Note: the PDK is modified. The flow below ran on ASAP7 with modified .lib files, in which the cells' delays, pin capacitances and power were randomly rescaled. The results are therefore not those of the original ASAP7. The other PDK files (.lef, .gds, wire RC) are unchanged.

## config.mk

```make
export PLATFORM = asap7
export DESIGN_NAME = muldiv_seq_ctrl
export DESIGN_NICKNAME = d
export VERILOG_FILES = /design/src/rtl/muldiv_seq_ctrl.sv
export SDC_FILE = /design/constraint.sdc
export NUM_CORES = 1
export LEC_CHECK = 0
export BC_NLDM_LIB_FILES = /design/modified/asap7sc7p5t_AO_RVT_FF_nldm_211120.lib /design/modified/asap7sc7p5t_INVBUF_RVT_FF_nldm_220122.lib /design/modified/asap7sc7p5t_OA_RVT_FF_nldm_211120.lib /design/modified/asap7sc7p5t_SIMPLE_RVT_FF_nldm_211120.lib /design/modified/asap7sc7p5t_SEQ_RVT_FF_nldm_220123.lib
export BUFFER_PORTS_ARGS = -buffer_cell BUFx2_ASAP7_75t_R
export CORE_AREA = 1.5 1.5 30.1 30.3
export CORNER = BC
export DETAILED_ROUTE_END_ITERATION = 7
export DIE_AREA = 0 0 31.6 31.8
export GPL_ROUTABILITY_DRIVEN = 0
export GPL_TIMING_DRIVEN = 0
export PLACE_DENSITY = 0.55
export RECOVER_POWER = 25
export SYNTH_ARGS = -nofsm -noshare
export SYNTH_HDL_FRONTEND = slang
export SYNTH_SLANG_ARGS = --single-unit
```

## constraint.sdc

```tcl
# times in ps, capacitances in fF
create_clock -name clk -period 390 [get_ports clk]
set_clock_uncertainty 10 [all_clocks]
set_input_delay 19.5 -clock clk [delete_from_list [all_inputs] [get_ports clk]]
set_output_delay 19.5 -clock clk [all_outputs]
set_load 0.5 [all_outputs]
```

## src/rtl/muldiv_seq_ctrl.sv

```systemverilog
// ---------------------------------------------------------------------------
// muldiv_seq_ctrl
//
// Iterative multiply/divide sequencer that sits beside the EX-stage ALU.
// It accepts MULT/MULTU/DIV/DIVU and performs one shift-add (multiply) or one
// restoring-subtract (divide) step per cycle. A final FIX cycle applies the
// result signs and commits HI/LO. It also serves MFHI/MFLO reads and raises
// stall to the hazard logic while an operation is in flight.
//
// Ports
//   clk      in   1      rising-edge clock
//   rst_n    in   1      asynchronous active-low reset
//   start    in   1      EX holds an R-type muldiv/mf instruction
//   funct    in   6      MULT/MULTU/DIV/DIVU/MFHI/MFLO function code
//   op_a     in   WIDTH  rs value (multiplicand / dividend)
//   op_b     in   WIDTH  rt value (multiplier / divisor)
//   flush    in   1      pipeline flush; aborts the current operation
//   busy     out  1      operation in flight
//   stall    out  1      busy & start
//   done     out  1      one-cycle pulse: HI/LO just updated
//   hi       out  WIDTH  HI register
//   lo       out  WIDTH  LO register
//   div_zero out  1      (MULDIV_DIVZ_EN only) last divide had a zero divisor
//   mf_data  out  WIDTH  HI for MFHI, otherwise LO
//
// Optional feature: define MULDIV_DIVZ_EN to add the registered div_zero
// flag. Without it the port and its logic are absent.
// ---------------------------------------------------------------------------
module muldiv_seq_ctrl #(
    parameter int WIDTH = 32
) (
    input  logic             clk,
    input  logic             rst_n,
    input  logic             start,
    input  logic [5:0]       funct,
    input  logic [WIDTH-1:0] op_a,
    input  logic [WIDTH-1:0] op_b,
    input  logic             flush,
    output logic             busy,
    output logic             stall,
    output logic             done,
    output logic [WIDTH-1:0] hi,
    output logic [WIDTH-1:0] lo,
`ifdef MULDIV_DIVZ_EN
    output logic             div_zero,
`endif
    output logic [WIDTH-1:0] mf_data
);

    localparam int CW = $clog2(WIDTH) + 1;
    localparam logic [CW-1:0] CNT_ONE  = CW'(1);
    localparam logic [CW-1:0] CNT_LAST = CW'(WIDTH - 1);

    localparam logic [5:0] F_MULT  = 6'b011000;
    localparam logic [5:0] F_MULTU = 6'b011001;
    localparam logic [5:0] F_DIV   = 6'b011010;
    localparam logic [5:0] F_DIVU  = 6'b011011;
    localparam logic [5:0] F_MFHI  = 6'b010000;

    localparam logic [1:0] S_IDLE = 2'd0;
    localparam logic [1:0] S_MUL  = 2'd1;
    localparam logic [1:0] S_DIV  = 2'd2;
    localparam logic [1:0] S_FIX  = 2'd3;

    logic [1:0]         state_q, state_d;
    logic [CW-1:0]      cnt_q, cnt_d;
    // Shared 2*WIDTH working register.
    // Multiply: {partial product, remaining multiplier bits}.
    // Divide:   {partial remainder, dividend bits / quotient bits}.
    logic [2*WIDTH-1:0] acc_q, acc_d;
    logic [WIDTH-1:0]   opnd_q, opnd_d;      // multiplicand or divisor magnitude
    logic               is_div_q, is_div_d;
    logic               neg_res_q, neg_res_d; // negate product / quotient
    logic               neg_rem_q, neg_rem_d; // dividend was negative
    logic [WIDTH-1:0]   hi_q, hi_d;
    logic [WIDTH-1:0]   lo_q, lo_d;
    logic               done_q, done_d;

    // ---------------------------------------------------------------- decode
    logic             is_mul_f, is_div_f, signed_f, accept;
    logic             a_neg, b_neg;
    logic [WIDTH-1:0] a_mag, b_mag;

    assign is_mul_f = (funct == F_MULT) || (funct == F_MULTU);
    assign is_div_f = (funct == F_DIV)  || (funct == F_DIVU);
    assign signed_f = (funct == F_MULT) || (funct == F_DIV);
    // Flush wins over a simultaneous start; MF and unknown functs never start.
    assign accept   = (state_q == S_IDLE) && start && !flush && (is_mul_f || is_div_f);

    assign a_neg = signed_f & op_a[WIDTH-1];
    assign b_neg = signed_f & op_b[WIDTH-1];
    assign a_mag = a_neg ? -op_a : op_a;
    assign b_mag = b_neg ? -op_b : op_b;

    // ------------------------------------------------------- multiply step
    logic [WIDTH:0]     mul_sum;
    logic [2*WIDTH-1:0] mul_next;

    assign mul_sum  = {1'b0, acc_q[2*WIDTH-1:WIDTH]} + (acc_q[0] ? {1'b0, opnd_q} : '0);
    // The carry out of the add becomes the new top bit after the right shift.
    assign mul_next = {mul_sum, acc_q[WIDTH-1:1]};

    // --------------------------------------------------------- divide step
    logic [WIDTH:0]     div_shift, div_diff;
    logic               div_borrow;
    logic [2*WIDTH-1:0] div_next;

    // Partial remainder shifted left with the next dividend bit brought in.
    assign div_shift  = acc_q[2*WIDTH-1:WIDTH-1];
    assign div_diff   = div_shift - {1'b0, opnd_q};
    // The remainder is always below the divisor, so bit WIDTH of the
    // difference is set exactly when the trial subtraction underflows.
    assign div_borrow = div_diff[WIDTH];
    assign div_next   = {(div_borrow ? div_shift[WIDTH-1:0] : div_diff[WIDTH-1:0]),
                         acc_q[WIDTH-2:0], ~div_borrow};

    // ------------------------------------------------------ sign correction
    logic [2*WIDTH-1:0] prod_fix;
    logic [WIDTH-1:0]   rem_mag, quo_mag, rem_fix, quo_fix;
    logic               div_by_zero;

    assign div_by_zero = (opnd_q == '0);
    assign prod_fix    = neg_res_q ? -acc_q : acc_q;
    assign rem_mag     = acc_q[2*WIDTH-1:WIDTH];
    assign quo_mag     = acc_q[WIDTH-1:0];
    // With a zero divisor every trial subtraction succeeds, so the remainder
    // ends up holding the dividend magnitude; restoring the dividend sign
    // gives back op_a exactly. Only the quotient needs overriding.
    assign rem_fix     = neg_rem_q ? -rem_mag : rem_mag;
    assign quo_fix     = div_by_zero ? '1 : (neg_res_q ? -quo_mag : quo_mag);

    // ------------------------------------------------------ next-state logic
    always_comb begin
        state_d   = state_q;
        cnt_d     = cnt_q;
        acc_d     = acc_q;
        opnd_d    = opnd_q;
        is_div_d  = is_div_q;
        neg_res_d = neg_res_q;
        neg_rem_d = neg_rem_q;
        hi_d      = hi_q;
        lo_d      = lo_q;
        done_d    = 1'b0;

        case (state_q)
            S_IDLE: begin
                if (accept) begin
                    state_d   = is_div_f ? S_DIV : S_MUL;
                    cnt_d     = '0;
                    opnd_d    = is_div_f ? b_mag : a_mag;
                    acc_d     = {{WIDTH{1'b0}}, (is_div_f ? a_mag : b_mag)};
                    is_div_d  = is_div_f;
                    neg_res_d = a_neg ^ b_neg;
                    neg_rem_d = a_neg;
                end
            end
            S_MUL, S_DIV: begin
                if (flush) begin
                    state_d = S_IDLE;
                    cnt_d   = '0;
                end else begin
                    acc_d = (state_q == S_MUL) ? mul_next : div_next;
                    cnt_d = cnt_q + CNT_ONE;
                    if (cnt_q == CNT_LAST) begin
                        state_d = S_FIX;
                    end
                end
            end
            S_FIX: begin
                state_d = S_IDLE;
                cnt_d   = '0;
                if (!flush) begin
                    done_d = 1'b1;
                    if (is_div_q) begin
                        hi_d = rem_fix;
                        lo_d = quo_fix;
                    end else begin
                        hi_d = prod_fix[2*WIDTH-1:WIDTH];
                        lo_d = prod_fix[WIDTH-1:0];
                    end
                end
            end
            default: begin
                state_d = S_IDLE;
                cnt_d   = '0;
            end
        endcase
    end

    // ------------------------------------------------------------ registers
    always_ff @(posedge clk or negedge rst_n) begin
        if (!rst_n) begin
            state_q   <= S_IDLE;
            cnt_q     <= '0;
            acc_q     <= '0;
            opnd_q    <= '0;
            is_div_q  <= 1'b0;
            neg_res_q <= 1'b0;
            neg_rem_q <= 1'b0;
            hi_q      <= '0;
            lo_q      <= '0;
            done_q    <= 1'b0;
        end else begin
            state_q   <= state_d;
            cnt_q     <= cnt_d;
            acc_q     <= acc_d;
            opnd_q    <= opnd_d;
            is_div_q  <= is_div_d;
            neg_res_q <= neg_res_d;
            neg_rem_q <= neg_rem_d;
            hi_q      <= hi_d;
            lo_q      <= lo_d;
            done_q    <= done_d;
        end
    end

`ifdef MULDIV_DIVZ_EN
    logic divz_q;

    // Cleared on acceptance so it always describes the latest operation.
    always_ff @(posedge clk or negedge rst_n) begin
        if (!rst_n) begin
            divz_q <= 1'b0;
        end else if (accept) begin
            divz_q <= 1'b0;
        end else if ((state_q == S_FIX) && !flush && is_div_q) begin
            divz_q <= div_by_zero;
        end
    end

    assign div_zero = divz_q;
`endif

    // --------------------------------------------------------------- outputs
    assign busy    = (state_q != S_IDLE);
    assign stall   = busy & start;
    assign done    = done_q;
    assign hi      = hi_q;
    assign lo      = lo_q;
    assign mf_data = (funct == F_MFHI) ? hi_q : lo_q;

endmodule

```

## asap7_excerpts/config.mk

```make
# Excerpt of asap7/config.mk
# The design's config.mk overrides what is set with ?=.
export DONT_USE_CELLS          = *x1p*_ASAP7* *xp*_ASAP7*
export DONT_USE_CELLS          += SDF* ICG*
export MIN_ROUTING_LAYER       ?= M2
export MIN_CLK_ROUTING_LAYER   ?= M4
export MAX_ROUTING_LAYER       ?= M7
```

## asap7_excerpts/tech.lef

```lef
# Excerpt of asap7/lef/asap7_tech_1x_201209.lef
LAYER M2
  TYPE ROUTING ;
  DIRECTION HORIZONTAL ;
  WIDTH 0.018 ;
  PITCH 0.045 0.036 ;
END M2
LAYER M3
  TYPE ROUTING ;
  DIRECTION VERTICAL ;
  PITCH 0.036 ;
  WIDTH 0.018 ;
END M3
LAYER M4
  TYPE ROUTING ;
  DIRECTION HORIZONTAL ;
  PITCH 0.048 ;
  WIDTH 0.024 ;
END M4
LAYER M5
  TYPE ROUTING ;
  DIRECTION VERTICAL ;
  PITCH 0.048 ;
  WIDTH 0.024 ;
END M5
LAYER M6
  TYPE ROUTING ;
  DIRECTION HORIZONTAL ;
  PITCH 0.064 ;
  WIDTH 0.032 ;
END M6
LAYER M7
  TYPE ROUTING ;
  DIRECTION VERTICAL ;
  PITCH 0.064 ;
  WIDTH 0.032 ;
  TYPE ROUTING ;
  DIRECTION VERTICAL ;
END M7
# Excerpt of asap7/lef/asap7sc7p5t_28_R_1x_220121a.lef
SITE asap7sc7p5t
  CLASS CORE ;
  SIZE 0.054 BY 0.270 ;
END asap7sc7p5t
```

## asap7_excerpts/setRC.tcl

```tcl
# Excerpt of asap7/setRC.tcl
# Resistance in kohm and capacitance in fF, per um of wire. Final timing uses extracted values instead.
set_layer_rc -layer M2 -resistance 4.62311E-02 -capacitance 1.84542E-01
set_layer_rc -layer M3 -resistance 3.63251E-02 -capacitance 1.53955E-01
set_layer_rc -layer M4 -resistance 2.03083E-02 -capacitance 1.89434E-01
set_layer_rc -layer M5 -resistance 1.93005E-02 -capacitance 1.71593E-01
set_layer_rc -layer M6 -resistance 1.18619E-02 -capacitance 1.76146E-01
set_layer_rc -layer M7 -resistance 1.25311E-02 -capacitance 1.47030E-01
set_wire_rc -signal -resistance 3.23151E-02 -capacitance 1.73323E-01
set_wire_rc -clock -resistance 5.13971E-02 -capacitance 1.44549E-01
```

## asap7_excerpts/modified/cells.lib

```liberty
/* modified .lib (not the original values) */
/* Excerpt of the modified library that the flow read. It holds, for a selection of cell families,
   the type with the most total area after synthesis of run 1. It also covers part of the worst
   setup path after synthesis of run 1. Delay tables are given for some arcs of that path, cut to
   the rows and columns near its slews and loads. Of an arc's conditions, only those that set its
   delay on the path are kept. The other tables are samples, cut to their first index points. All
   files have the units and conditions of the first. Other cells, attributes and tables are omitted.
   */
/* /design/modified/asap7sc7p5t_AO_RVT_FF_nldm_211120.lib (modified) */
library (asap7sc7p5t_AO_RVT_FF_nldm_211120) {
  delay_model : table_lookup;
  capacitive_load_unit (1,ff);
  leakage_power_unit : "1pW";
  time_unit : "1ps";
  voltage_unit : "1V";
  nom_voltage : 0.77;
  lu_table_template (delay_template_7x7_x1) {
    variable_1 : input_net_transition;
    variable_2 : total_output_net_capacitance;
  }
  power_lut_template (power_template_7x7_x1) {
    variable_1 : input_transition_time;
    variable_2 : total_output_net_capacitance;
  }
  cell (AO21x1_ASAP7_75t_R) {
    area : 0.08748;
    leakage_power () {
      value : 100.058;
    }
    pin (Y) {
      direction : output;
      function : "(A1 * A2) + (B)";
      timing () {
        related_pin : "A2";
        timing_sense : positive_unate;
        timing_type : combinational;
        cell_fall (delay_template_7x7_x1) {
          index_1 ("5, 10");
          index_2 ("0.72, 1.44");
          values ( \
            "11.7628, 13.6513", \
            "12.9585, 14.8397" \
          );
        }
      }
      internal_power () {
        related_pin : "B";
        when : "(!A1 * !A2)";
        rise_power (power_template_7x7_x1) {
          index_1 ("5, 10");
          index_2 ("0.72, 1.44");
          values ( \
            "0.0859485, 0.0899919", \
            "0.0818216, 0.0851488" \
          );
        }
      }
    }
    pin (A1) {
      direction : input;
      capacitance : 0.669609;
      rise_capacitance : 0.669609;
      fall_capacitance : 0.660525;
    }
    pin (A2) {
      direction : input;
      capacitance : 0.684907;
      rise_capacitance : 0.684907;
      fall_capacitance : 0.684721;
    }
    pin (B) {
      direction : input;
      capacitance : 0.68522;
      rise_capacitance : 0.676963;
      fall_capacitance : 0.68522;
    }
  }
}
/* /design/modified/asap7sc7p5t_INVBUF_RVT_FF_nldm_220122.lib (modified) */
library (asap7sc7p5t_INVBUF_RVT_FF_nldm_211120) {
  lu_table_template (delay_template_7x7_x1) {
    variable_1 : input_net_transition;
    variable_2 : total_output_net_capacitance;
  }
  cell (BUFx2_ASAP7_75t_R) {
    area : 0.0729;
    leakage_power () {
      value : 209.618;
    }
    pin (Y) {
      direction : output;
      function : "A";
    }
    pin (A) {
      direction : input;
      capacitance : 0.703991;
      rise_capacitance : 0.703991;
      fall_capacitance : 0.703581;
    }
  }
  cell (BUFx6f_ASAP7_75t_R) {
    area : 0.1458;
    pin (Y) {
      direction : output;
      function : "A";
      timing () {
        related_pin : "A";
        timing_sense : positive_unate;
        timing_type : combinational;
        cell_fall (delay_template_7x7_x1) {
          index_1 ("10, 20");
          index_2 ("5.76, 11.52");
          values ( \
            "13.3358, 15.7931", \
            "16.0954, 18.5076" \
          );
        }
      }
    }
    pin (A) {
      direction : input;
      capacitance : 1.62646;
      rise_capacitance : 1.62646;
      fall_capacitance : 1.62214;
    }
  }
  cell (INVx1_ASAP7_75t_R) {
    area : 0.04374;
    leakage_power () {
      value : 46.9673;
    }
    pin (Y) {
      direction : output;
      function : "!A";
      timing () {
        related_pin : "A";
        timing_sense : negative_unate;
        timing_type : combinational;
        cell_rise (delay_template_7x7_x1) {
          index_1 ("5, 10");
          index_2 ("0.72, 1.44, 2.88");
          values ( \
            "3.1918, 4.40543, 6.78193", \
            "4.1001, 5.43889, 7.80468" \
          );
        }
      }
    }
    pin (A) {
      direction : input;
      capacitance : 1.01874;
      rise_capacitance : 1.01868;
      fall_capacitance : 1.01874;
    }
  }
}
/* /design/modified/asap7sc7p5t_OA_RVT_FF_nldm_211120.lib (modified) */
library (asap7sc7p5t_OA_RVT_FF_nldm_211120) {
  lu_table_template (delay_template_7x7_x1) {
    variable_1 : input_net_transition;
    variable_2 : total_output_net_capacitance;
  }
  cell (OA211x2_ASAP7_75t_R) {
    area : 0.11664;
    pin (Y) {
      direction : output;
      function : "(A1 * B * C) + (A2 * B * C)";
      timing () {
        related_pin : "A2";
        timing_sense : positive_unate;
        timing_type : combinational;
        cell_rise (delay_template_7x7_x1) {
          index_1 ("20, 40, 80");
          index_2 ("1.44, 2.88");
          values ( \
            "17.8973, 20.1136", \
            "21.1473, 23.4195", \
            "25.4451, 27.7455" \
          );
        }
      }
    }
    pin (A1) {
      direction : input;
      capacitance : 0.562813;
      rise_capacitance : 0.558105;
      fall_capacitance : 0.562813;
    }
    pin (A2) {
      direction : input;
      capacitance : 0.593236;
      rise_capacitance : 0.59287;
      fall_capacitance : 0.593236;
    }
    pin (B) {
      direction : input;
      capacitance : 0.454498;
      rise_capacitance : 0.454498;
      fall_capacitance : 0.447503;
    }
    pin (C) {
      direction : input;
      capacitance : 0.465151;
      rise_capacitance : 0.465151;
      fall_capacitance : 0.456708;
    }
  }
  cell (OA21x2_ASAP7_75t_R) {
    area : 0.10206;
    leakage_power () {
      value : 155.095;
    }
    pin (Y) {
      direction : output;
      function : "(A1 * B) + (A2 * B)";
    }
    pin (A1) {
      direction : input;
      capacitance : 0.643091;
      rise_capacitance : 0.634525;
      fall_capacitance : 0.643091;
    }
    pin (A2) {
      direction : input;
      capacitance : 0.67443;
      rise_capacitance : 0.67443;
      fall_capacitance : 0.674358;
    }
    pin (B) {
      direction : input;
      capacitance : 0.661774;
      rise_capacitance : 0.661774;
      fall_capacitance : 0.654422;
    }
  }
}
/* /design/modified/asap7sc7p5t_SIMPLE_RVT_FF_nldm_211120.lib (modified) */
library (asap7sc7p5t_SIMPLE_RVT_FF_nldm_250407) {
  lu_table_template (delay_template_7x7) {
    variable_1 : input_net_transition;
    variable_2 : total_output_net_capacitance;
  }
  power_lut_template (power_template_7x7) {
    variable_1 : input_transition_time;
    variable_2 : total_output_net_capacitance;
  }
  cell (AND2x2_ASAP7_75t_R) {
    area : 0.08748;
    cell_leakage_power : 176.382;
    leakage_power () {
      value : 176.382;
    }
    pin (Y) {
      direction : output;
      function : "(A * B)";
      timing () {
        related_pin : "A";
        timing_sense : positive_unate;
        timing_type : combinational;
        cell_rise (delay_template_7x7) {
          index_1 ("5, 10");
          index_2 ("1.44, 2.88");
          values ( \
            "10.1153, 11.8473", \
            "10.7904, 12.5208" \
          );
        }
      }
    }
    pin (A) {
      direction : input;
      capacitance : 0.588148;
      rise_capacitance : 0.588148;
      fall_capacitance : 0.576405;
    }
    pin (B) {
      direction : input;
      capacitance : 0.600091;
      rise_capacitance : 0.599185;
      fall_capacitance : 0.600091;
    }
  }
  cell (FAx1_ASAP7_75t_R) {
    area : 0.20412;
    pin (CON) {
      direction : output;
      function : "(!A * !B) + (!A * !CI) + (!B * !CI)";
      timing () {
        related_pin : "B";
        timing_sense : negative_unate;
        timing_type : combinational;
        when : "(!A * CI)";
        cell_rise (delay_template_7x7) {
          index_1 ("5, 10, 20");
          index_2 ("2.88, 5.76");
          values ( \
            "29.9788, 46.763", \
            "31.6272, 48.4884", \
            "35.0514, 52.0081" \
          );
        }
      }
    }
    pin (SN) {
      direction : output;
      function : "(A * B * !CI) + (A * !B * CI) + (!A * B * CI) + (!A * !B * !CI)";
    }
    pin (A) {
      direction : input;
      capacitance : 2.12501;
      rise_capacitance : 2.12501;
      fall_capacitance : 2.12306;
    }
    pin (B) {
      direction : input;
      capacitance : 2.33166;
      rise_capacitance : 2.32826;
      fall_capacitance : 2.33166;
    }
    pin (CI) {
      direction : input;
      capacitance : 1.71734;
      rise_capacitance : 1.715;
      fall_capacitance : 1.71734;
    }
  }
  cell (MAJx2_ASAP7_75t_R) {
    area : 0.13122;
    cell_leakage_power : 332.281;
    leakage_power () {
      value : 332.281;
    }
    pin (Y) {
      direction : output;
      function : "(A * B) + (A * C) + (B * C)";
    }
    pin (A) {
      direction : input;
      capacitance : 0.686493;
      rise_capacitance : 0.686493;
      fall_capacitance : 0.686174;
    }
    pin (B) {
      direction : input;
      capacitance : 1.30073;
      rise_capacitance : 1.28924;
      fall_capacitance : 1.30073;
    }
    pin (C) {
      direction : input;
      capacitance : 1.12014;
      rise_capacitance : 1.11749;
      fall_capacitance : 1.12014;
    }
  }
  cell (NAND2x1_ASAP7_75t_R) {
    area : 0.08748;
    cell_leakage_power : 147.506;
    leakage_power () {
      value : 147.506;
    }
    pin (Y) {
      direction : output;
      function : "(!A) + (!B)";
      timing () {
        related_pin : "A";
        timing_sense : negative_unate;
        timing_type : combinational;
        cell_rise (delay_template_7x7) {
          index_1 ("5, 10");
          index_2 ("0.72, 1.44");
          values ( \
            "8.22024, 10.3426", \
            "9.95762, 12.0927" \
          );
        }
      }
    }
    pin (A) {
      direction : input;
      capacitance : 1.29478;
      rise_capacitance : 1.29478;
      fall_capacitance : 1.25437;
    }
    pin (B) {
      direction : input;
      capacitance : 1.29666;
      rise_capacitance : 1.29473;
      fall_capacitance : 1.29666;
    }
  }
  cell (NOR2x1_ASAP7_75t_R) {
    area : 0.08748;
    cell_leakage_power : 63.3046;
    leakage_power () {
      value : 63.3046;
    }
    pin (Y) {
      direction : output;
      function : "(!A * !B)";
      timing () {
        related_pin : "A";
        timing_sense : negative_unate;
        timing_type : combinational;
        cell_rise (delay_template_7x7) {
          index_1 ("5, 10, 20");
          index_2 ("0.72, 1.44");
          values ( \
            "4.87375, 6.23068", \
            "5.74918, 7.14942", \
            "6.87701, 8.54648" \
          );
        }
      }
    }
    pin (A) {
      direction : input;
      capacitance : 1.28554;
      rise_capacitance : 1.24225;
      fall_capacitance : 1.28554;
    }
    pin (B) {
      direction : input;
      capacitance : 1.30294;
      rise_capacitance : 1.30294;
      fall_capacitance : 1.30063;
    }
  }
  cell (OR2x2_ASAP7_75t_R) {
    area : 0.08748;
    pin (Y) {
      direction : output;
      function : "(A) + (B)";
      timing () {
        related_pin : "B";
        timing_sense : positive_unate;
        timing_type : combinational;
        cell_fall (delay_template_7x7) {
          index_1 ("20, 40");
          index_2 ("1.44, 2.88");
          values ( \
            "15.5587, 17.3871", \
            "19.0168, 20.912" \
          );
        }
      }
    }
    pin (A) {
      direction : input;
      capacitance : 0.574119;
      rise_capacitance : 0.561511;
      fall_capacitance : 0.574119;
    }
    pin (B) {
      direction : input;
      capacitance : 0.572042;
      rise_capacitance : 0.572042;
      fall_capacitance : 0.571471;
    }
  }
  cell (OR3x1_ASAP7_75t_R) {
    area : 0.08748;
    cell_leakage_power : 166.727;
    leakage_power () {
      value : 166.727;
    }
    pin (Y) {
      direction : output;
      function : "(A) + (B) + (C)";
    }
    pin (A) {
      direction : input;
      capacitance : 0.653695;
      rise_capacitance : 0.653695;
      fall_capacitance : 0.652467;
    }
    pin (B) {
      direction : input;
      capacitance : 0.613187;
      rise_capacitance : 0.60146;
      fall_capacitance : 0.613187;
    }
    pin (C) {
      direction : input;
      capacitance : 0.646268;
      rise_capacitance : 0.633163;
      fall_capacitance : 0.646268;
    }
  }
  cell (TIEHIx1_ASAP7_75t_R) {
    area : 0.04374;
    cell_leakage_power : 1.15025;
    leakage_power () {
      value : 1.15025;
    }
    pin (H) {
      direction : output;
      function : "1";
    }
  }
  cell (XNOR2x2_ASAP7_75t_R) {
    area : 0.16038;
    cell_leakage_power : 271.682;
    leakage_power () {
      value : 271.682;
    }
    pin (Y) {
      direction : output;
      function : "(A * B) + (!A * !B)";
      timing () {
        related_pin : "B";
        timing_sense : negative_unate;
        timing_type : combinational;
        when : "!A";
        cell_fall (delay_template_7x7) {
          index_1 ("5, 10");
          index_2 ("1.44, 2.88");
          values ( \
            "14.9816, 16.5644", \
            "15.7137, 17.2933" \
          );
        }
      }
      internal_power () {
        related_pin : "B";
        rise_power (power_template_7x7) {
          index_1 ("5, 10, 20");
          index_2 ("1.44, 2.88");
          values ( \
            "1.08907, 1.10626", \
            "1.07867, 1.09483", \
            "1.07236, 1.08884" \
          );
        }
      }
    }
    pin (A) {
      direction : input;
      capacitance : 1.46102;
      rise_capacitance : 1.45237;
      fall_capacitance : 1.46102;
    }
    pin (B) {
      direction : input;
      capacitance : 1.36936;
      rise_capacitance : 1.36936;
      fall_capacitance : 1.23959;
    }
  }
}
/* /design/modified/asap7sc7p5t_SEQ_RVT_FF_nldm_220123.lib (modified) */
library (asap7sc7p5t_SEQ_RVT_FF_nldm_220123) {
  lu_table_template (delay_template_7x7) {
    variable_1 : input_net_transition;
    variable_2 : total_output_net_capacitance;
  }
  power_lut_template (passive_power_template_7x1) {
    variable_1 : input_transition_time;
  }
  cell (DFFASRHQNx1_ASAP7_75t_R) {
    area : 0.37908;
    leakage_power () {
      value : 341.301;
    }
    pin (QN) {
      direction : output;
      function : "IQN";
      timing () {
        related_pin : "CLK";
        timing_sense : non_unate;
        timing_type : rising_edge;
        cell_fall (delay_template_7x7) {
          index_1 ("5, 10");
          index_2 ("0.72, 1.44, 2.88");
          values ( \
            "25.5657, 28.3085, 32.7296", \
            "26.6382, 29.3845, 33.8061" \
          );
        }
      }
    }
    pin (CLK) {
      direction : input;
      capacitance : 0.659129;
      rise_capacitance : 0.659129;
      fall_capacitance : 0.658875;
      internal_power () {
        when : "(!D * !RESETN * !SETN * !QN)";
        rise_power (passive_power_template_7x1) {
          index_1 ("5, 10, 20");
          values ( \
            "0.22077, 0.217576, 0.214482" \
          );
        }
      }
    }
    pin (D) {
      direction : input;
      capacitance : 0.816692;
      rise_capacitance : 0.816692;
      fall_capacitance : 0.812869;
    }
    pin (RESETN) {
      direction : input;
      capacitance : 1.05181;
      rise_capacitance : 1.05181;
      fall_capacitance : 1.0484;
    }
    pin (SETN) {
      direction : input;
      capacitance : 1.52544;
      rise_capacitance : 1.52236;
      fall_capacitance : 1.52544;
    }
    ff (IQN,IQNN) {
      clear : "!SETN";
      clocked_on : "CLK";
      next_state : "!D";
      preset : "!RESETN";
    }
  }
}
```

The following results are with the modified .lib, not the original.
# Yosys cells after proc, flatten, opt, wreduce, memory -nomap -nowiden
# Index checks and enable logic that the tools add are counted.
# W data, S select, Z words.
[word_totals]
reg_bits = 172
latchBits = 0
mem_bits_rw = 0
romBits = 0
in_bits = 74
output_inout_bits = 99
elab_cells = 80
memories = 0
[classes]
add_sub_neg = 8
n_mul = 0
n_div = 0
n_lt_le_gt_ge = 0
eq_ne = 12
n_shift = 0
muxes = 27
bitwise = 6
reduce_logical = 17
[op_table]
columns = ["operator", "n"]
rows = [
  ["$mux W32", 12],
  ["$mux W64", 4],
  ["$neg A32 Y32", 4],
  ["$pmux W64 S2", 1],
  ["$neg A64 Y64", 1],
  ["$eq A6 B5 Y1 const B", 6],
  ["$add A32 B32 Y33", 1],
  ["$sub A33 B32 Y33", 1],
  ["$logic_not A32 Y1", 1],
  ["$pmux W6 S3", 1],
  ["$mux W6", 2],
  ["$mux W2", 4],
  ["$add A6 B1 Y6 const B", 1],
  ["$pmux W2 S3", 1],
  ["$reduce_and A2 Y1", 3],
  ["$eq A2 B2 Y1 const B", 2],
  ["$logic_or A1 B1 Y1", 4],
  ["$ne A2 B2 Y1 const B", 2],
  ["$reduce_bool A2 Y1", 2],
  ["$and A1 B1 Y1", 3],
  ["$logic_and A1 B1 Y1", 3],
  ["$ne A3 B3 Y1 const B", 1],
  ["$reduce_and A3 Y1", 1],
  ["$eq A2 B1 Y1 const B", 1],
  ["6 further kinds", 8],
]

# Logic depth before layout (Yosys ltp)
# Gate-level depths: netlist of run 1.
[logic_depth]
depth_word = 7
ltp_mapped = 16
mapped_depth_nobuf = 12

# Worst setup path before layout of run 1
# No wires, ideal clock.
[synth_path]
path_kind = "register -> register"
startpoint = "register acc_q[0]"
endpoint = "register acc_q[59]"
setup_time_ps = 10.8
t_arrival_ps = 341.4
required_time_ps = 369.2
setup_slack_ps = 27.7
path_stages_with_launch = 17
path_buffers = 5
period_less_slack_ps = 362.3
cell_sequence = "DFFASRHQNx1 BUFx6f BUFx3 BUFx3 BUFx2 BUFx2 OR2x2 FAx1 OA211x2 AO211x2 AO32x1 AO21x1 AO21x1 AO31x2 XNOR2x2 AO21x1 OAI22x1"
[synth_via]
elab_chain_cells = 5
[synth_lines]
columns = ["element", "line_no", "source"]
rows = [
  ["start, declared", "70", "logic [2*WIDTH-1:0] acc_q, acc_d;"],
  ["start signal, assigned", "195", "acc_q <= '0;"],
  ["start signal, assigned", "206", "acc_q <= acc_d;"],
  ["$mux W32", "99", "assign mul_sum = {1'b0, acc_q[2*WIDTH-1:WIDTH]} + (acc_q[0] ? {1'b0, opnd_q} : '0);"],
  ["$add A32 B32 Y33", "99", ""],
  ["$mux W64", "162", "acc_d = (state_q == S_MUL) ? mul_next : div_next;"],
  ["$mux W64", "158", "if (flush) begin"],
  ["$pmux W64 S2", "145", "case (state_q)"],
]
# Every way passes these cells. The select of a mux whose other input is x is not followed.
# A chain may end at the register's enable or synchronous reset.

# Worst setup path in the final report of run 1
[layout_path]
startpoint = "register acc_q[0]"
endpoint = "register acc_q[55]"
# The elaborated chain is that of the path after synthesis.

# Cells and area after synthesis of run 1, for the excerpt's cell types
[synth_cell_usage]
columns = ["cell", "n", "area_um2"]
rows = [
  ["DFFASRHQNx1", 172, 65.202],
  ["XNOR2x2", 200, 32.076],
  ["AO21x1", 226, 19.770],
  ["AND2x2", 168, 14.697],
  ["OA21x2", 140, 14.288],
  ["BUFx2", 140, 10.206],
  ["NAND2x1", 106, 9.273],
  ["OA211x2", 72, 8.398],
  ["OR3x1", 93, 8.136],
  ["NOR2x1", 80, 6.998],
  ["INVx1", 152, 6.648],
  ["OR2x2", 57, 4.986],
  ["MAJx2", 23, 3.018],
  ["BUFx6f", 9, 1.312],
  ["FAx1", 2, 0.408],
  ["TIEHIx1", 1, 0.044],
  ["types not in the excerpt (37)", 570, 77.332],
  ["all cells", 2211, 282.794],
]

# Slew, load and delay along the worst setup path after synthesis of run 1
# No wires, ideal clock.
[synth_path_start]
path_kind = "register -> register"
launch_clock_arrival_ps = 0.0
[synth_path_arcs]
columns = ["cell", "pins", "edge_in_out", "input_slew_ps", "fanout", "load_cap_fF", "arc_delay_ps"]
rows = [
  ["DFFASRHQNx1", "CLK->QN", "rise->fall", 0.0, 1, 1.62, 27.8],
  ["BUFx6f", "A->Y", "fall->fall", 14.0, 7, 7.50, 15.2],
  ["BUFx3", "A->Y", "fall->fall", 8.8, 10, 11.27, 19.9],
  ["BUFx3", "A->Y", "fall->fall", 19.2, 10, 10.58, 22.2],
  ["BUFx2", "A->Y", "fall->fall", 18.3, 10, 9.71, 25.3],
  ["BUFx2", "A->Y", "fall->fall", 23.9, 10, 8.36, 25.2],
  ["OR2x2", "B->Y", "fall->fall", 21.2, 1, 2.33, 16.9],
  ["FAx1", "B->CON", "fall->rise", 7.9, 5, 3.81, 36.3],
  ["OA211x2", "A2->Y", "rise->rise", 67.0, 2, 1.53, 24.2],
  ["AO211x2", "B->Y", "rise->rise", 9.1, 3, 2.44, 17.7],
  ["AO32x1", "A2->Y", "rise->rise", 10.9, 2, 2.13, 19.8],
  ["AO21x1", "A1->Y", "rise->rise", 15.7, 3, 2.80, 17.5],
  ["AO21x1", "A1->Y", "rise->rise", 17.1, 4, 4.04, 20.6],
  ["AO31x2", "A1->Y", "rise->rise", 23.3, 1, 1.37, 17.1],
  ["XNOR2x2", "B->Y", "rise->fall", 8.3, 1, 0.68, 14.6],
  ["AO21x1", "A2->Y", "fall->fall", 4.1, 1, 1.28, 13.0],
  ["OAI22x1", "B2->Y", "fall->rise", 8.7, 1, 0.82, 8.1],
]
[synth_capture]
t_arrival_ps = 341.4
required_time_ps = 369.2
setup_slack_ps = 27.7

The following results are with the modified .lib, not the original.
==> impl_metrics.toml, run 1 <==
[routing]
wire_per_inst_um = 3.21
first_pass_iters = 4
wl_um = 9850
drt_iter0_drc = 624
routed_via_density = 8.31
vias = 25464
antenna_left = 0
drc = 0

[final_layout]
finalInstanceArea_um2 = 336
final_util_pct = 41.1
nets = 2863
drive_gt1_share_pct = 51.2
antenna_cells = 0
area_delta_synth_final_pct = 18.7

[worst_setup_path]
path_class = "reg2reg"
crit_buf_inv = 4
r2r_cells = 14
regToRegStartpoint = "acc_q[0]$_DFFE_PN0P_"
r2r-end = "acc_q[55]$_DFFE_PN0P_"
crit_path_cell_trace = "BUFx6f > BUFx3 > BUFx3 > OR2x2 > FAx1 > BUFx3 > AO32x1 > AO211x2 > AO32x1 > AO21x1 > AO21x1 > AO21x1 > XOR2x2 > AO222x2"
endpoint = "acc_q[55]$_DFFE_PN0P_"
rrSetupSlack_ps = 9
crit_path_max_fanout = 28
critPathTopFamily = "compound AO/OA/AOI/OAI gates"
crit_arrival_ps = 418
crit_cells = 14
crit_required_ps = 427
crit_start = "acc_q[0]$_DFFE_PN0P_"
max_stage_delay_ps = 36
cp_slowest_cell = "BUFx3"
worst_setup_path_start_kind = "flop"
end_kind = "flop"

[global_route]
grt_pass1_wl_um = 13900
grt_max_degree = 56
grt_usage_pct = 11.4
gr-total-overflow = 0
grt_pass1_vias = 22014

[clock_tree]
h-tree-depth = 4
clk_pin_slew_ps = 13
clkLatencyLatePin_ps = 73
numCtsBuffers = 17
clockRootBuffer = "BUFx8"
cts_tree = "built"
clockBufferDepth = 2
cts_sinks = 172

[timing]
setup_viol = 0
whs_ps = 3.11
fin_tns_setup_ps = 0
slew_headroom_pct = 11.1
worst_pin_slew_ps = 284
rsz0062_at_grt = "false"
period_share_pct = 97.7
finalMaxSlewViolations = 0
fin_ws_ps = 8.84
period_needed_ps = 381
fmax_ghz = 2.62
hold_viol_final = 0

[synthesis]
yosys_warnings = 1
synth_top_cell_by_area = "DFFASRHQNx1"
synth_top_flop_cell = "DFFASRHQNx1"
synth_area_leaders = "DFFASRHQNx1 (23%), XNOR2x2 (11%), AO21x1 (7.0%)"
synth.cell_area_um2 = 283
yosysSeqAreaShare_pct = 23.1
yosys.area.top_type_share_pct = 23.1
synth_seq_cells = 172
async_reset_ff_share_pct = 100
syn_inst = 2211
yosysMostFrequentCell = "AO21x1"
avgSynthCellArea_um2 = 0.128
ys_types = 53
synthTopCellsByCount = "AO21x1 (226), XNOR2x2 (200), DFFASRHQNx1 (172), AND2x2 (168), INVx1 (152)"

[floorplanning]
die_w_um = 31.6
design.core.area_um2 = 818
initial_core_util_pct = 34.6
row_count = 106
die_y_um = 31.8
io_pins = 173
dieArea_um2 = 1000

[flow_run]
drv_cap = 0

[placed_design]
placed_cell_area_um2 = 312
numPortBuffers = 172
post-place-ws_ps = -39.0
hpwl_um = 7990

[power]
ir_worst_vdd_mv = 9.20
power_density_nw_per_um2 = 14100
power_leakage_nw = 417

[status]
status = "completed"

[hold_path]
hold_path.class = "in2reg"
## tightest hold or removal path: cells and delay by family
kind	cells	cell delay (ps)
AO/OA/AOI/OAI	2	17
XOR/XNOR	1	11
buffers and inverters	4	44
## flip-flops by register name, indices dropped and copies added, names as in the netlist
signal     flops
neg_res_q      1
hi            32
acc_q         64
lo            32
opnd_q        32
is_div_q       1
cnt_q          6
state_q        2
done           1
neg_rem_q      1
## layout by cell type (no fill, tap or decap), types with 12 or more instances in the layout
master / synthesis / final
XNOR2x2: 200 / 200
OA222x2: 27 / 27
BUFx3: 16 / 17
OR4x1: 17 / 17
AOI21x1: 31 / 31
DFFASRHQNx1: 172 / 172
INVx1: 152 / 152
AOI22x1: 48 / 48
XNOR2x1: 12 / 12
OR2x2: 57 / 57
AND3x1: 65 / 65
NAND2x1: 106 / 106
AND5x1: 17 / 17
AO222x2: 20 / 20
AO32x1: 42 / 42
AND4x1: 50 / 50
OAI21x1: 21 / 21
TIEHIx1: 1 / 172
OA21x2: 140 / 140
AO22x1: 14 / 14
OA211x2: 72 / 72
AO21x1: 226 / 226
AO221x1: 15 / 15
OR3x1: 93 / 93
BUFx16f: 0 / 16
BUFx2: 140 / 524
OA31x2: 29 / 29
AND2x2: 168 / 168
MAJx2: 23 / 23
NOR2x1: 80 / 80
XOR2x2: 57 / 57
## metal layers
layer | routed length [um] | track usage (%) | vias to the layer above | part of all wire (%)
M7 | 0 | 0 | - | 0
M6 | 2 | 0 | 0 | 0.020
M5 | 221 | 2.16 | 6 | 2.2
M4 | 1050 | 2.70 | 187 | 11
M3 | 4800 | 23.6 | 1930 | 49
M2 | 3770 | 26.9 | 14463 | 38
M1 | - | - | 8878 | -
## timing repair
action / CTS / global route
setup buffers: 1 / 0
resized for setup: 1 / 0
endpoints found under the hold margin: 141 / 3
hold buffers: 209 / 3
setup endpoints to repair: 9 / 0
## power by group
part	internal [W]	total (W)	switching, W
clock	0.000512	0.00101	0.000499
sequential	0.000461	0.000660	0.000200
combinational	0.00137	0.00307	0.00170
## per-stage QoR
stage,std cells,total power [W]
floorplan,2382,0.00315
global placement,2820,0.00361
detailed placement,2823,0.00363
CTS,3063,0.00470
global route,3066,0.00485
finish,3066,0.00474
## worst min-delay path by stage
| stage | start | end | depth (start not counted) |
|---|---|---|---|
| 5_1_grt | op_a[15] | opnd_q[15]$_DFFE_PN0P_ | 4 |
| 4_1_cts | op_a[10] | opnd_q[11]$_DFFE_PN0P_ | 6 |
| 6_report | op_a[21] | opnd_q[21]$_DFFE_PN0P_ | 7 |
| 3_5_place_dp | lo[13]$_DFFE_PN0P_ | lo[13]$_DFFE_PN0P_ | 1 |
| 3_3_place_gp | lo[22]$_DFFE_PN0P_ | lo[22]$_DFFE_PN0P_ | 1 |
| 2_1_floorplan | rst_n | acc_q[0]$_DFFE_PN0P_ | 0 |
## cells by family after synthesis
family                     after synthesis  share of synthesized area (%)
AOI/OAI and AO/OA                      737                           31.2
xor gates and xnor gates               269                           15.3
adders and majority gates               25                           1.21
buffers and inverters                  331                           7.33
DFF                                    172                           23.1
other                                    1                         0.0155
and+or+nand+nor                        676                           21.8
## layout make-up
class | count | area, um2
fillers | 4137 | 482
multi-input cells | 1707 | 197
flip-flops and latches | 172 | 65.2
repair buffers | 388 | 28.3
plain buffers | 169 | 13.5
well taps | 266 | 7.76
tie cells | 172 | 7.52
inverters | 160 | 7.12
clock buffers | 17 | 5.31
clock inverters | 15 | 4.17
(Power assumes the default switching activity.)
==> inputs of run 2 (changes only) <==
--- a/config.mk
+++ b/config.mk
@@ -7,14 +7,15 @@
 export LEC_CHECK = 0
 export BC_NLDM_LIB_FILES = /design/modified/asap7sc7p5t_AO_RVT_FF_nldm_211120.lib /design/modified/asap7sc7p5t_INVBUF_RVT_FF_nldm_220122.lib /design/modified/asap7sc7p5t_OA_RVT_FF_nldm_211120.lib /design/modified/asap7sc7p5t_SIMPLE_RVT_FF_nldm_211120.lib /design/modified/asap7sc7p5t_SEQ_RVT_FF_nldm_220123.lib
 export BUFFER_PORTS_ARGS = -buffer_cell BUFx2_ASAP7_75t_R
-export CORE_AREA = 1.5 1.5 30.1 30.3
+export CORE_AREA = 1.5 1.5 23.5 23.7
 export CORNER = BC
 export DETAILED_ROUTE_END_ITERATION = 7
-export DIE_AREA = 0 0 31.6 31.8
+export DIE_AREA = 0 0 25 25.2
 export GPL_ROUTABILITY_DRIVEN = 0
 export GPL_TIMING_DRIVEN = 0
-export PLACE_DENSITY = 0.55
+export PLACE_DENSITY = 0.82
 export RECOVER_POWER = 25
+export SETUP_SLACK_MARGIN = 15.0
 export SYNTH_ARGS = -nofsm -noshare
 export SYNTH_HDL_FRONTEND = slang
 export SYNTH_SLANG_ARGS = --single-unit
The following results are with the modified .lib, not the original.
==> run 2 against run 1 <==
Via count decreased by 0.35%; largest cell class unchanged; non-clock buffer count decreased by 60; combinational power about the same; critical endpoint is now acc_q[61]$_DFFE_PN0P_; largest power group unchanged.
==> impl_metrics.toml, run 2 (synthesis results as in run 1) <==
[floorplanning]
die_w_um = 25
die_y_um = 25.2
io_pins = 173
design.core.area_um2 = 481
initial_core_util_pct = 58.8
dieArea_um2 = 630
row_count = 81

[worst_setup_path]
worst_setup_path_start_kind = "flop"
cp_slowest_cell = "DFFASRHQNx1"
crit_buf_inv = 6
path_class = "reg2reg"
crit_arrival_ps = 413
crit_path_max_fanout = 10
r2r_cells = 17
max_stage_delay_ps = 31
critPathMostFrequentCell = "BUFx6f"
crit_cells = 17
end_kind = "flop"
crit_path_cell_trace = "BUFx6f > BUFx6f > BUFx12f > BUFx6f > BUFx6f > OR2x2 > FAx1 > BUFx3 > AO21x1 > AO211x2 > AND4x1 > OA211x2 > OA31x2 > OA31x2 > XOR2x2 > AO32x1 > AO21x1"
critPathTopFamily = "compound AO/OA/AOI/OAI gates"
crit_required_ps = 429

[routing]
antenna_left = 0
wl_um = 8720
vias = 25374
drt_iter0_drc = 705
first_pass_iters = 4
drc = 0
wire_per_inst_um = 3.00
routed_via_density = 8.74

[clock_tree]
h-tree-depth = 4
cts_sinks = 172
cts_tree = "built"
clockBufferDepth = 2
clkLatencyLatePin_ps = 64
clockRootBuffer = "BUFx8"
numCtsBuffers = 17
clk_pin_slew_ps = 16

[timing]
worst_pin_slew_ps = 263
period_share_pct = 95.8
period_needed_ps = 373
rsz0062_at_grt = "false"
fmax_ghz = 2.68
fin_tns_setup_ps = 0
slew_headroom_pct = 17.9
hold_viol_final = 0
finalMaxSlewViolations = 0
setup_viol = 0
whs_ps = 3.09

[final_layout]
largest-register = "acc_q"
area_delta_synth_final_pct = 16.2
fillers = 2346
instances_no_fill = 2902
largest_register_ffs = 64
nets = 2803
layout_common_cells = "BUFx2 (461), AO21x1 (224), XNOR2x2 (200)"
antenna_cells = 0
drive_gt1_share_pct = 50.2
final_common_cell = "BUFx2"
final_util_pct = 68.4

[power]
power_density_nw_per_um2 = 14200
ir_worst_vdd_mv = 9.21
power_leakage_nw = 411

[global_route]
grt_pass1_wl_um = 12700
grt_max_degree = 66
grt_pass1_vias = 21988
gr-total-overflow = 0
grt_usage_pct = 16.1

[flow_run]
drv_cap = 0

[hold_path]
whs_path_depth = 5
hold_path.class = "in2reg"

[placed_design]
numPortBuffers = 172
place_inst = 2719
hpwl_um = 6930

[status]
status = "completed"
-- run 2: worst min-delay path: cells and delay by family --
kind / cells / cell delay [ps]
AOI/OAI and AO/OA: 2 / 24
buffers and inverters: 2 / 23
and+or+nand+nor: 1 / 15
-- run 2: power by group --
part	total (W)	leakage, nW	internal (W)	switching, W
clock	0.000978	15.5	0.000501	0.000477
combinational	0.00304	360	0.00137	0.00167
sequential	0.000656	35.3	0.000461	0.000195
total	0.00467	411	0.00233	0.00234
-- run 2: area by class of cell --
cell class	count	area (um2)	area share, %
Tie cell	172	7.52	2.29
Sequential cell	172	65.2	19.8
Clock inverter	15	4.14	1.26
Tap cell	162	4.72	1.44
Inverter	160	7.12	2.16
Timing Repair Buffer	326	23.8	7.25
Buffer	171	14.0	4.26
Multi-Input combinational cell	1707	197	59.9
Clock buffer	17	5.31	1.61
-- run 2: per-stage QoR --
step           total power [W]  cell area, um2  worst slack, ps
2_1_floorplan          0.00315             290             27.7
3_3_place_gp           0.00353             308            -25.7
3_5_place_dp           0.00357             309            -30.3
4_1_cts                0.00461             330             19.1
5_1_grt                0.00476             329             13.6
6_report               0.00467             329             16.5
-- run 2: repair_timing --
action	4_1_cts	5_1_grt
resized for setup	12	1
hold endpoints to repair	126	0
setup buffers	1	1
pin swaps	2	1
hold buffers	149	0
setup endpoints to repair	9	3
-- run 2: final timing paths --
check,from,endpoint,slack [ps]
max in group asynchronous,rst_n,opnd_q[17]$_DFFE_PN0P_,185
hold reg to reg,lo[28]$_DFFE_PN0P_,lo[28]$_DFFE_PN0P_,19
hold / removal,funct[1],acc_q[31]$_DFFE_PN0P_,3
setup reg to reg,acc_q[0]$_DFFE_PN0P_,acc_q[61]$_DFFE_PN0P_,17
setup / recovery,acc_q[0]$_DFFE_PN0P_,acc_q[61]$_DFFE_PN0P_,17
min in group asynchronous,rst_n,acc_q[17]$_DFFE_PN0P_,26
-- run 2: metal layers --
metal  wire length [um]  GRT usage [%]
M7                    7          0.106
M6                   20          0.195
M5                  342           4.65
M4                 1510           6.68
M3                 4270           33.0
M2                 2570           34.6
==> inputs of run 3 (changes only) <==
--- a/config.mk
+++ b/config.mk
@@ -5,15 +5,16 @@
 export SDC_FILE = /design/constraint.sdc
 export NUM_CORES = 1
 export LEC_CHECK = 0
+export ABC_AREA = 1
 export BC_NLDM_LIB_FILES = /design/modified/asap7sc7p5t_AO_RVT_FF_nldm_211120.lib /design/modified/asap7sc7p5t_INVBUF_RVT_FF_nldm_220122.lib /design/modified/asap7sc7p5t_OA_RVT_FF_nldm_211120.lib /design/modified/asap7sc7p5t_SIMPLE_RVT_FF_nldm_211120.lib /design/modified/asap7sc7p5t_SEQ_RVT_FF_nldm_220123.lib
 export BUFFER_PORTS_ARGS = -buffer_cell BUFx2_ASAP7_75t_R
-export CORE_AREA = 1.5 1.5 23.5 23.7
+export CORE_AREA = 1.5 1.5 24.5 24.7
 export CORNER = BC
 export DETAILED_ROUTE_END_ITERATION = 7
-export DIE_AREA = 0 0 25 25.2
+export DIE_AREA = 0 0 26 26.2
 export GPL_ROUTABILITY_DRIVEN = 0
 export GPL_TIMING_DRIVEN = 0
-export PLACE_DENSITY = 0.82
+export PLACE_DENSITY = 0.81
 export RECOVER_POWER = 25
 export SETUP_SLACK_MARGIN = 15.0
 export SYNTH_ARGS = -nofsm -noshare
The following results are with the modified .lib, not the original.
==> run 3 against run 2 <==
Register-to-register slack improved by 80 ps; clock power down 2.9%; fmax grew 27%; wire length is 8.1% higher; count of clock-buffer cells in the layout grew 2; cell count rose by 20%; cell area up 8.3%; non-clock buffer count grew 43; area after synthesis up 8.7%; core utilization fell by 0.78 points; hold slack better by 0.53 ps; critical path depth shrank 2; critical path type unchanged.
==> impl_metrics.toml, run 3 <==
[status]
status = "completed"

[final_layout]
antenna_cells = 0
area_delta_synth_final_pct = 15.8
drive_gt1_share_pct = 35.2
fillers = 2587
finalInstanceArea_um2 = 356
final_common_cell = "BUFx2"
nets = 3367
largest_register_ffs = 64
layout_common_cells = "BUFx2 (489), INVx1 (461), NOR2x1 (385)"
largest-register = "acc_q"

[clock_tree]
clockBufferDepth = 2
cts_setup_buffers = 0
cts_sinks = 172
clockRootBuffer = "BUFx8"
h-tree-depth = 4
clkLatencyLatePin_ps = 69
cts_resized = 0
clk_pin_slew_ps = 12
cts_tree = "built"
numCtsBuffers = 17

[global_route]
grt_pass1_wl_um = 13800
gr-total-overflow = 0
grt_max_degree = 59
grt_pass1_vias = 24402
grt_usage_pct = 16.5

[worst_setup_path]
rrSetupSlack_ps = 96
crit_path_max_fanout = 10
worst_setup_path_start_kind = "flop"
path_class = "reg2reg"
crit_required_ps = 424
end_kind = "flop"
crit_arrival_ps = 328

[synthesis]
yosys_warnings = 1
synth_top_flop_cell = "DFFASRHQNx1"
synth_top_cell_by_area = "DFFASRHQNx1"
yosysMostFrequentCell = "INVx1"
syn_inst = 2714
avgSynthCellArea_um2 = 0.113
yosysSeqAreaShare_pct = 21.2
synthTopCellsByCount = "INVx1 (461), NOR2x1 (385), OAI21x1 (301), AND2x2 (252), XOR2x2 (190)"
synth_seq_cells = 172
async_reset_ff_share_pct = 100
ys_types = 38
yosys.area.top_type_share_pct = 21.2
synth.cell_area_um2 = 307
synth_area_leaders = "DFFASRHQNx1 (21%), OAI21x1 (11%), NOR2x1 (11%)"

[routing]
wl_um = 9430
vias = 27325
first_pass_iters = 4
antenna_left = 0
drt_iter0_drc = 539
drc = 0
routed_via_density = 7.87
wire_per_inst_um = 2.71

[timing]
setup_viol = 0
slew_headroom_pct = 18.3
worst_pin_slew_ps = 261
fmax_ghz = 3.41
fin_tns_setup_ps = 0
rsz0062_at_grt = "false"
period_share_pct = 75.3
period_needed_ps = 294
hold_viol_final = 0
finalMaxSlewViolations = 0

[floorplanning]
die_w_um = 26
row_count = 85
design.core.area_um2 = 527
io_pins = 173
dieArea_um2 = 681
die_y_um = 26.2
initial_core_util_pct = 58.4

[placed_design]
numPortBuffers = 172
placed_cell_area_um2 = 333
hpwl_um = 7570

[power]
ir_worst_vdd_mv = 8.26
power_density_nw_per_um2 = 22400
power_leakage_nw = 383
report.power.total_w = 0.00797

[hold_path]
hold_path.class = "in2async"

[flow_run]
drv_cap = 0
[run 3: worst paths after layout]
check	to	start	depth (start not counted)
worst max-delay path	acc_q[41]$_DFFE_PN0P_	acc_q[31]$_DFFE_PN0P_	15
worst min-delay path	hi[30]$_DFFE_PN0P_	rst_n	6
worst max register to register	acc_q[41]$_DFFE_PN0P_	acc_q[31]$_DFFE_PN0P_	15
worst min register to register	lo[15]$_DFFE_PN0P_	lo[15]$_DFFE_PN0P_	1
max in group asynchronous	cnt_q[2]$_DFFE_PN0P_	rst_n	6
min in group clk	opnd_q[13]$_DFFE_PN0P_	op_a[13]	8
[run 3: power by group]
| group | internal [W] | switching [W] |
|---|---|---|
| registers | 0.000570 | 0.000218 |
| clock network | 0.000528 | 0.000423 |
| logic | 0.00223 | 0.00400 |
| total | 0.00333 | 0.00464 |
[run 3: kinds of logic (layout without fill, tap and decap cells)]
kind of cell / after synthesis / in the layout / synth area share (%)
AOI/OAI and AO/OA: 803 / 803 / 29.8
xor gates and xnor gates: 223 / 223 / 11.6
adders and majority gates: 3 / 3 / 0.175
buffers and inverters: 614 / 1033 / 10.7
DFF: 172 / 172 / 21.2
other: 1 / 172 / 0.0142
and+or+nand+nor: 898 / 898 / 26.4
[run 3: routing by layer]
metal	up-vias	wire [um]	track usage, %
M1	9715	-	-
M2	14475	2840	35.4
M3	2732	4560	34.0
M4	389	1550	5.69
M5	14	479	5.38
M6	0	9	0
M7	-	0	0
[run 3: layout make-up]
class	instances	area [um2]	share of cell area [%]
clock buffer	19	5.86	1.65
timing repair buffer	387	28.2	7.92
tap	170	4.96	1.39
multi-input combinational	1927	209	58.8
sequential	172	65.2	18.3
tie	172	7.52	2.11
inverter	461	20.2	5.66
buffer	153	12.8	3.60
clock inverter	13	2.13	0.598
[run 3: stage by stage]
step,cells,utilization [%],hold WS [ps],setup WS (ps)
floorplan,2885,-,-2.33,142
global placement,3227,63.1,21.8,86.5
detailed placement,3229,63.3,22.2,114
CTS,3472,67.7,0.217,105
global route,3474,67.6,2.82,92.8
finish,3474,67.6,3.62,96.5
[run 3: worst max-delay path: stages, from the launching register on]
cell and delay [ps]:
DFFASRHQNx1 42, INVx1 13, NOR2x1 17, FAx1 30, INVx1 10, NOR2x1 8
OAI21x1 18, NOR2x2 13, OAI21x1 13, AOI21x1 9, NOR2x1 10, XOR2x2 25
BUFx6f 18, NOR2x1 8, OAI21x1 7, OA21x2 13
[run 3: timing repair]
item | CTS | global route
endpoints found under the setup margin | 0 | 0
endpoints found under the hold margin | 129 | 2
hold buffers | 211 | 2
